--- config.mk ---
export PLATFORM = asap7
export DESIGN_NAME = uart_rx_ctrl
export DESIGN_NICKNAME = d
export VERILOG_FILES = /design/src/rtl/uart_rx_ctrl.sv
export SDC_FILE = /design/constraint.sdc
export NUM_CORES = 1
export LEC_CHECK = 0
export BUFFER_PORTS_ARGS = -buffer_cell BUFx4_ASAP7_75t_R
export CAP_MARGIN = 20
export CORE_UTILIZATION = 41
export CORNER = TC
export CTS_CLUSTER_SIZE = 28
export DETAILED_ROUTE_END_ITERATION = 10
export PLACE_DENSITY = 0.72
export SYNTH_ARGS = -nofsm -noshare
export SYNTH_HDL_FRONTEND = slang
export SYNTH_SLANG_ARGS = --single-unit
--- constraint.sdc ---
# times in ps, capacitances in fF
create_clock -name clk -period 500 [get_ports clk]
set_clock_uncertainty 5 [all_clocks]
set_input_delay 0 -clock clk [delete_from_list [all_inputs] [get_ports clk]]
set_output_delay 0 -clock clk [all_outputs]
set_load 2 [all_outputs]
--- src/rtl/uart_rx_ctrl.sv ---
// UART receive controller: oversample tick generator, OFF/RUN/FINISH arming FSM,
// and a small receive FIFO presented as an AXI-Stream master.
module uart_rx_ctrl #(
    parameter int NBITS      = 8,
    parameter int DIV_W      = 16,
    parameter int FIFO_DEPTH = 4
) (
    input  logic                          clk,
    input  logic                          rstn,
    input  logic                          enable,
    input  logic [DIV_W-1:0]              baud_div,
    input  logic                          clr_overrun,
    output logic                          rx_clk,
    output logic                          start_rx,
    input  logic [NBITS-1:0]              rx_data,
    input  logic                          rx_done,
    output logic [NBITS-1:0]              m_axis_tdata,
    output logic                          m_axis_tvalid,
    input  logic                          m_axis_tready,
    output logic [$clog2(FIFO_DEPTH):0]   fifo_level,
    output logic                          overrun,
    output logic [1:0]                    fsm_state
);

    localparam int AW        = $clog2(FIFO_DEPTH);
    localparam int FIN_TICKS = (NBITS + 2) * 16;
    localparam int FW        = $clog2(FIN_TICKS + 1);

    typedef enum logic [1:0] {
        S_OFF    = 2'd0,
        S_RUN    = 2'd1,
        S_FINISH = 2'd2
    } state_t;

    state_t            state;
    state_t            state_nxt;
    logic [DIV_W-1:0]  tick_cnt;
    logic [FW-1:0]     fin_cnt;
    logic              fin_expire;

    // FINISH gives up once a whole character's worth of ticks has been seen.
    assign fin_expire = rx_clk && (fin_cnt == FW'(FIN_TICKS - 1));
    assign fsm_state  = state;

    always_comb begin
        state_nxt = state;
        case (state)
            S_OFF:    if (enable) state_nxt = S_RUN;
            S_RUN:    if (!enable) state_nxt = S_FINISH;
            S_FINISH: begin
                if (rx_done || fin_expire) state_nxt = S_OFF;
                else if (enable)           state_nxt = S_RUN;
            end
            default:  state_nxt = S_OFF;
        endcase
    end

    // Outputs are decoded from the next state so they line up with the registered state.
    always_ff @(posedge clk or negedge rstn) begin
        if (!rstn) begin
            state    <= S_OFF;
            start_rx <= 1'b0;
            rx_clk   <= 1'b0;
            tick_cnt <= '0;
            fin_cnt  <= '0;
        end else begin
            state    <= state_nxt;
            start_rx <= (state_nxt == S_RUN);
            if (state_nxt == S_OFF) begin
                tick_cnt <= '0;
                rx_clk   <= 1'b0;
            end else begin
                rx_clk   <= (tick_cnt == baud_div);
                // A shrunken divisor below the current count wraps silently.
                tick_cnt <= (tick_cnt >= baud_div) ? '0 : tick_cnt + DIV_W'(1);
            end
            fin_cnt <= (state == S_FINISH) ? fin_cnt + FW'(rx_clk) : '0;
        end
    end

    // Stream handshake: a character transfers on every clk edge where m_axis_tvalid
    // and m_axis_tready are both 1; tvalid is driven from the pointers only, never
    // from tready, and tdata holds still until the transfer happens.
    logic [NBITS-1:0] mem [FIFO_DEPTH];
    logic [AW:0]      wr_ptr;
    logic [AW:0]      rd_ptr;
    logic             full;
    logic             pop;
    logic             wr_en;
    logic             drop;

    assign fifo_level    = wr_ptr - rd_ptr;
    assign m_axis_tvalid = (wr_ptr != rd_ptr);
    assign full          = (fifo_level == (AW + 1)'(FIFO_DEPTH));
    assign pop           = m_axis_tvalid && m_axis_tready;
    assign wr_en         = rx_done && (!full || pop);
    assign drop          = rx_done && full && !pop;
    assign m_axis_tdata  = mem[rd_ptr[AW-1:0]];

    // When full, a simultaneous pop frees the head slot, which is exactly where wr_ptr points.
    always_ff @(posedge clk or negedge rstn) begin
        if (!rstn) begin
            for (int i = 0; i < FIFO_DEPTH; i++) mem[i] <= '0;
            wr_ptr  <= '0;
            rd_ptr  <= '0;
            overrun <= 1'b0;
        end else begin
            if (wr_en) begin
                mem[wr_ptr[AW-1:0]] <= rx_data;
                wr_ptr              <= wr_ptr + (AW + 1)'(1);
            end
            if (pop) rd_ptr <= rd_ptr + (AW + 1)'(1);
            if (drop)             overrun <= 1'b1;
            else if (clr_overrun) overrun <= 1'b0;
        end
    end

endmodule

==> results of run 1 <==
cell families (layout without fill, tap and decap cells):
group / count (synthesis) / in the layout / synth area share, %
AND/OR/NAND/NOR: 140 / 140 / 24.0
flip-flops: 66 / 66 / 44.6
buffers and inverters: 69 / 158 / 7.20
adder cells (fa/ha/maj): 4 / 4 / 1.07
XOR/XNOR: 27 / 27 / 7.77
AO/OA/AOI/OAI: 84 / 84 / 15.3
other: 1 / 66 / 0.0780
sequential cells by signal, summed over array words and instances, names as in the netlist:
name	flops
tick_cnt	16
wr_ptr	3
rx_clk	1
fin_cnt	8
rd_ptr	3
overrun	1
mem	32
fsm_state	2
cell usage after synthesis (7+ instances only):
library cell,n
NOR2x1,11
OR2x2,8
AND3x1,12
AOI21x1,7
XNOR2x2,12
OR4x1,13
AO21x1,42
XOR2x2,13
BUFx2,16
OR3x1,11
AND4x1,30
DFFASRHQNx1,66
INVx1,45
OA211x2,9
AND3x2,9
OA21x2,13
NAND2x1,21
AND2x2,11
worst reg2reg max path, stage by stage (launching register included):
cell	delay [ps]
DFFASRHQNx1	59
BUFx3	30
INVx1	47
NAND2x1	24
FAx1	46
OR3x1	33
AO21x1	21
BUFx3	41
AND3x1	68
XNOR2x2	41
area by class of cell:
class	instances	area share, %
Sequential cell	66	35.9
Inverter	45	2.82
Clock inverter	5	0.607
Tap cell	86	3.60
Multi-Input combinational cell	255	38.7
Timing Repair Buffer	97	12.3
Clock buffer	11	1.90
Tie cell	66	4.14
per-stage QoR:
| stage | cell area [sq um] | power, W | instances |
|---|---|---|---|
| global route | 69.7 | 0.000773 | 631 |
| finish | 69.7 | 0.000749 | 631 |
| global placement | 64.4 | 0.000620 | 568 |
| floorplan | 58.9 | 0.000543 | 456 |
| CTS | 69.5 | 0.000748 | 628 |
| detailed placement | 64.4 | 0.000624 | 568 |
power breakdown:
part	leakage (nW)	internal [W]	switching [W]
clock network	2.17	0.0000535	0.0000617
logic	35.6	0.000206	0.000197
registers	10.8	0.000197	0.0000338
total	48.5	0.000457	0.000292
path summary, 6_finish.rpt:
path	slack (ps)	depth (start not counted)	endpoint
min	1	5	mem[11]$_DFFE_PN0P_
min in group clk	3	4	mem[0]$_DFFE_PN0P_
min reg2reg	53	1	mem[22]$_DFFE_PN0P_
max	74	9	wr_ptr[2]$_DFFE_PN0P_
max in group asynchronous	443	5	fin_cnt[5]$_DFF_PN0_
max reg2reg	74	9	wr_ptr[2]$_DFFE_PN0P_
metal layers:
| layer | vias to the layer above | part of all wire (%) |
|---|---|---|
| M1 | 1587 | - |
| M2 | 2360 | 36 |
| M3 | 234 | 51 |
| M4 | 41 | 9.3 |
| M5 | 0 | 3.2 |
| M6 | 0 | 0 |
| M7 | - | 0 |
timing repair:
| item | in CTS | in global routing |
|---|---|---|
| endpoints found under the hold margin | 105 | 5 |
| setup buffers | 0 | 0 |
| hold buffers | 44 | 3 |
==> impl_metrics.ini, run 1 <==
[global_route]
use_m3_pct = 15.2
grt-busiest-layer = M2
grt_pass1_wl_um = 1820
grt_max_degree = 67
grt_use_total_pct = 7.38
use_m2_pct = 16.0
grt_pass1_vias = 3946
grtUsagem4_pct = 2.48
grt_overflow = 0

[die]
rows = 43
core_sq_um = 135
die_area_sq_um = 188
initial_core_util_pct = 41.4
die_w_um = 13.7
dieHeight_um = 13.7
pin_count = 47

[yosys]
synth_area_per_cell_sq_um = 0.143
ys.flop_type = DFFASRHQNx1
yosys.cell_types.count = 38
synthCells = 391
netlist_area_sq_um = 56.1
ys_top_cells_by_area = DFFASRHQNx1 (45%), AO21x1 (6.5%), AND4x1 (5.5%)
synthArstFlopShare_pct = 100
synth_top_area_share_pct = 44.6
yosys_warnings = 1
synth.largest_area_cell = DFFASRHQNx1
synth_seq_cells = 66
yosysSeqAreaShare_pct = 44.6

[detailed_routing]
antenna_left = 0
wl_per_cell_um = 1.78
drc = 0
m4_wirelength_um = 105
vias = 4222
dr.pass1.iters = 3
m2Wirelength_um = 406
drt-total-wl_um = 1120
avgViaCountPerCell = 6.69
drt_iter0_markers = 68
dr_wl_m3_um = 574

[setup_path]
required_ps = 545
path_common_cell = BUFx3
startpoint = rd_ptr[0]$_DFFE_PN0P_
crit_path_end_kind = register
crit_chain = BUFx3 > INVx1 > NAND2x1 > FAx1 > OR3x1 > AO21x1 > BUFx3 > AND3x1 > XNOR2x2
cp.arrival_ps = 471
start_kind = register
path_buf_inv = 3
cpPeakStageDelay_ps = 66
cpMaxStageDelayCell = AND3x1
r2r_start = rd_ptr[0]$_DFFE_PN0P_
critPathKind = register to register
crit_fanout = 27
cp_top_family = simple AND/OR/NAND/NOR gates

[placement]
gp_congestion = 0.562
dp_hpwl_um = 751
pre_cts_slack_ps = 85.7
portBuffers = 46

[cts]
clkTransAtPathRegs_ps = 25
cts.sinks = 66
clock_path_buffers = 2
clock_latency_ps = 64
root_buffer = BUFx4
cts_tree = done
cts_max_level = 3
cts_buffers = 9

[sta]
finalSetupTns_ps = 0
setup_viol = 0
fin_crit_ps = 426
slew_headroom_pct = 61.6
finalCritPeriodShare_pct = 85.2
fin_ws_ps = 74.1
rsz0062_at_grt = false
max_freq_mhz = 2350
final_max_slew_viol_count = 0
holdWs_ps = 1.23
tightest_slew_ps = 123
hold_violations = 0

[final_layout]
multi_input_area_sq_um = 27.0
drive_above_1_share_pct = 37.2
antennaDiodeCount = 0
nNetsFinal = 571
fillers = 697
layout_common_cells = DFFASRHQNx1 (66), TIEHIx1 (66), BUFx4 (55)
areaGrowthSynthToFinish_pct = 24.2
post-route-util_pct = 51.5
final-seq-area_sq_um = 25.0

[run_status]
status = finished, final reports clean

[power_and_ir_drop]
leakage_nw = 48.5
peakVddDrop_mv = 2.90
p_per_area_mw_per_mm2 = 10700

[flow_run]
drv_cap = 0

[min_path]
hp-class = input pin to asynchronous set/reset pin
No activity file was read; power rests on OpenSTA's default activity.
==> run 2, diff against run 1 <==
Settings changed: CORE_UTILIZATION 41 to 55, PLACE_DENSITY 0.72 to 0.88.
==> impl_metrics.ini, run 2 (synthesized netlist as in run 1, its figures left out) <==
[final_layout]
areaGrowthSynthToFinish_pct = 24.3
largest_reg_flops = 32
drive_above_1_share_pct = 37.8
layout_common_cells = DFFASRHQNx1 (66), TIEHIx1 (66), BUFx2 (63)
max_flop_register = mem
antennaDiodeCount = 0
final_cells = 624
nNetsFinal = 577
largest_registers = mem (32), tick_cnt (16), fin_cnt (8)
fillers = 480

[global_route]
grt_pass1_vias = 4109
grt_max_degree = 67
grt_pass1_wl_um = 1940
grt_use_total_pct = 10.1
grt_overflow = 0

[power_and_ir_drop]
p_per_area_mw_per_mm2 = 10900
peakVddDrop_mv = 4.14
leakage_nw = 49.2

[die]
rows = 37
die_w_um = 12.1
dieHeight_um = 12.1
die_area_sq_um = 146
initial_core_util_pct = 55.9
pin_count = 47
core_sq_um = 100

[sta]
tightest_slew_ps = 109
slew_headroom_pct = 66.1
rsz0062_at_grt = false
holdWs_ps = 2.74
fin_crit_ps = 433
setup_viol = 0
finalSetupTns_ps = 0
hold_violations = 0
final_max_slew_viol_count = 0
finalCritPeriodShare_pct = 86.6
max_freq_mhz = 2310

[setup_path]
crit_end = mem[30]$_DFFE_PN0P_
r2r_slack_ps = 67
startpoint = rd_ptr[0]$_DFFE_PN0P_
reg2reg_to = mem[30]$_DFFE_PN0P_
crit_fanout = 26
start_kind = register
r2r_cells = 10
critPathKind = register to register
required_ps = 548
r2r_start = rd_ptr[0]$_DFFE_PN0P_
crit_path_end_kind = register
cp.arrival_ps = 481

[cts]
clkTransAtPathRegs_ps = 35
clock_path_buffers = 2
cts.sinks = 66
cts_buffers = 9
root_buffer = BUFx2
clock_latency_ps = 64
cts_tree = done
cts_max_level = 3
postCtsSetupBuffers = 0

[min_path]
hp-class = input pin to asynchronous set/reset pin

[detailed_routing]
drt-total-wl_um = 1180
dr.pass1.iters = 4
wl_per_cell_um = 1.90
vias = 4360
avgViaCountPerCell = 6.99
drt_iter0_markers = 86
drc = 0
antenna_left = 0

[placement]
placedCellCount = 555
dp_hpwl_um = 799
gp_congestion = 0.572
portBuffers = 46

[run_status]
status = finished, final reports clean

[flow_run]
drv_cap = 0
==> run 2: cell count changes in the layout (fill, tap and decap cells not counted) <==
cell,before,now
BUFx10,2,3
BUFx2,46,63
BUFx3,4,3
BUFx4,55,46
BUFx8,1,3
INVx3,1,0
INVx4,4,0
==> run 2: critical path, cell delays in order, from the launching register on <==
cell and delay, ps:
DFFASRHQNx1 96, INVx1 56, NAND2x1 23, FAx1 45, OR3x1 32, AO21x1 24, BUFx3 43, AND4x1 40
BUFx2 20, AO21x1 16, BUFx2 18
==> run 2: metrics by stage <==
step | setup WS (ps) | util, % | power, W | instance area [sq um]
after floorplan | 149 | - | 0.000543 | 58.9
final | 67.0 | 69.5 | 0.000757 | 69.7
after CTS | 82.9 | 69.5 | 0.000751 | 69.7
after detailed placement | 101 | 63.8 | 0.000622 | 64.0
after global routing | 53.6 | 69.5 | 0.000780 | 69.7
after global placement | 119 | 63.8 | 0.000618 | 64.0
==> run 2: power breakdown <==
part / leakage, nW / internal (W) / switching [W]
registers: 10.8 / 0.000197 / 0.0000387
clock network: 2.08 / 0.0000581 / 0.0000521
logic: 36.4 / 0.000211 / 0.000199
==> run 2: layer usage <==
metal  global-route usage, %  routed length (um)
M2                      22.6                 381
M3                      20.6                 603
M4                      2.67                 152
M5                      3.75                  46
M6                         0                   0
M7                         0                   0
==> run 2: repair_timing <==
action | 4_1_cts | 5_1_grt
setup endpoints to repair | 0 | 0
hold buffers | 54 | 0
endpoints found under the hold margin | 105 | 0
==> run 2: layout make-up <==
class	instances	area [sq um]	area share, %
Sequential cell	66	25.0	35.9
Clock buffer	15	1.69	2.43
Tap cell	74	2.16	3.09
Tie cell	66	2.89	4.14
Timing Repair Buffer	103	9.00	12.9
Inverter	45	1.97	2.82
Multi-Input combinational cell	255	27.0	38.7
==> run 2: worst min-delay path by stage <==
stage | to | startpoint
after floorplan | fin_cnt[0]$_DFF_PN0_ | rstn
after global placement | overrun$_DFFE_PN0P_ | clr_overrun
after detailed placement | overrun$_DFFE_PN0P_ | clr_overrun
after CTS | mem[1]$_DFFE_PN0P_ | rx_data[1]
after global routing | mem[2]$_DFFE_PN0P_ | rx_data[2]
final | fin_cnt[0]$_DFF_PN0_ | rstn
==> run 3, diff against run 2 <==
Settings changed: CORE_UTILIZATION 55 to 45, PLACE_DENSITY 0.88 to 0.77.
==> impl_metrics.ini, run 3 (synthesized netlist as in run 1, its figures left out) <==
[cts]
clock_path_buffers = 2
cts_tree = done
cts_max_level = 3
root_buffer = BUFx4
clkTransAtPathRegs_ps = 22
cts.sinks = 66
cts_buffers = 9
clock_latency_ps = 62

[sta]
fin_crit_ps = 446
slew_headroom_pct = 65.0
finalCritPeriodShare_pct = 89.2
max_freq_mhz = 2240
hold_violations = 0
tightest_slew_ps = 112
finalSetupTns_ps = 0
fin_ws_ps = 53.8
rsz0062_at_grt = false
setup_viol = 0
final_max_slew_viol_count = 0

[detailed_routing]
drc = 0
vias = 4180
wl_per_cell_um = 1.86
antenna_left = 0
drt_iter0_markers = 103
dr.pass1.iters = 4
avgViaCountPerCell = 6.79
drt-total-wl_um = 1150

[power_and_ir_drop]
peakVddDrop_mv = 5.98
leakage_nw = 47.9
p_per_area_mw_per_mm2 = 10900

[placement]
placedCellCount = 563
portBuffers = 46
gp_congestion = 0.583
dp_hpwl_um = 806
pre_cts_slack_ps = 69.1

[global_route]
grt-busiest-layer = M2
use_m2_pct = 18.6
grt_pass1_vias = 3813
use_m3_pct = 15.9
grt_max_degree = 67
grt_pass1_wl_um = 1830
grt_overflow = 0
grtUsagem4_pct = 2.32
grt_use_total_pct = 8.12

[setup_path]
r2r_cells = 9
critPathKind = register to register
cp.arrival_ps = 487
start_kind = register
crit_fanout = 16
crit_path_end_kind = register
required_ps = 540

[die]
die_area_sq_um = 173
rows = 41
initial_core_util_pct = 45.6
core_sq_um = 123
pin_count = 47
dieHeight_um = 13.2
die_w_um = 13.2

[final_layout]
max_flop_register = mem
largest_reg_flops = 32
antennaDiodeCount = 0
nNetsFinal = 561
fillers = 605
drive_above_1_share_pct = 36.0
largest_registers = mem (32), tick_cnt (16), fin_cnt (8)
final_cells = 616
areaGrowthSynthToFinish_pct = 22.8
layout_common_cells = DFFASRHQNx1 (66), TIEHIx1 (66), BUFx4 (55)

[flow_run]
drv_cap = 0

[min_path]
hold_depth = 4
hp-class = input pin to register

[run_status]
status = finished, final reports clean
run 3: cell types whose count changed in the layout (fill, tap and decap cells not counted), sizes merged:
| cell | change |
|---|---|
| BUF | -17 |
| INV | +1 |
run 3: path summary, 6_finish.rpt:
| check | from | to | slack, ps |
|---|---|---|---|
| worst max-delay path | rd_ptr[0]$_DFFE_PN0P_ | mem[24]$_DFFE_PN0P_ | 54 |
| worst min-delay path | rx_data[1] | mem[1]$_DFFE_PN0P_ | 3 |
| worst max register to register | rd_ptr[0]$_DFFE_PN0P_ | mem[24]$_DFFE_PN0P_ | 54 |
| worst min register to register | mem[14]$_DFFE_PN0P_ | mem[14]$_DFFE_PN0P_ | 55 |
| max in group asynchronous | rstn | fin_cnt[5]$_DFF_PN0_ | 443 |
| min in group asynchronous | rstn | rd_ptr[1]$_DFFE_PN0P_ | 7 |
run 3: report_power, final:
group          switching [W]  internal (W)
combinational       0.000194      0.000201
clock              0.0000542     0.0000633
sequential         0.0000385      0.000198
run 3: cell type report:
cell class | count | area (sq um) | area share, %
clock buffer | 14 | 1.72 | 2.50
clock inverter | 1 | 0.0729 | 0.106
inverter | 45 | 1.97 | 2.86
multi-input combinational | 255 | 27.0 | 39.2
sequential | 66 | 25.0 | 36.3
tap | 82 | 2.39 | 3.47
tie | 66 | 2.89 | 4.19
timing repair buffer | 87 | 7.83 | 11.4
run 3: metrics by stage:
stage,util [%],total power [W],hold slack [ps],instance area (sq um)
2_1_floorplan,-,0.000543,-26.2,58.9
3_3_place_gp,52.2,0.000620,15.4,64.2
3_5_place_dp,52.2,0.000624,15.3,64.2
4_1_cts,55.9,0.000747,1.85,68.9
5_1_grt,55.9,0.000773,0.598,68.9
6_report,55.9,0.000749,2.75,68.9
run 3: worst max-delay path, cell delays in order (launching register included):
cell and delay, ps:
DFFASRHQNx1 91, INVx1 55, NAND2x1 22, FAx1 42
OR3x1 31, AO21x1 63, BUFx3 47, AND4x1 34
BUFx2 19, AO21x1 15
run 3: what timing repair did:
| item | 4_1_cts | 5_1_grt |
|---|---|---|
| hold buffers | 38 | 0 |
| setup buffers | 0 | 0 |
| hold endpoints to repair | 105 | 0 |
run 3: metal layers:
| metal | vias up | wire length [um] |
|---|---|---|
| M7 | - | 0 |
| M4 | 56 | 124 |
| M2 | 2269 | 398 |
| M3 | 287 | 572 |
| M1 | 1566 | - |
| M6 | 0 | 3 |
| M5 | 2 | 48 |
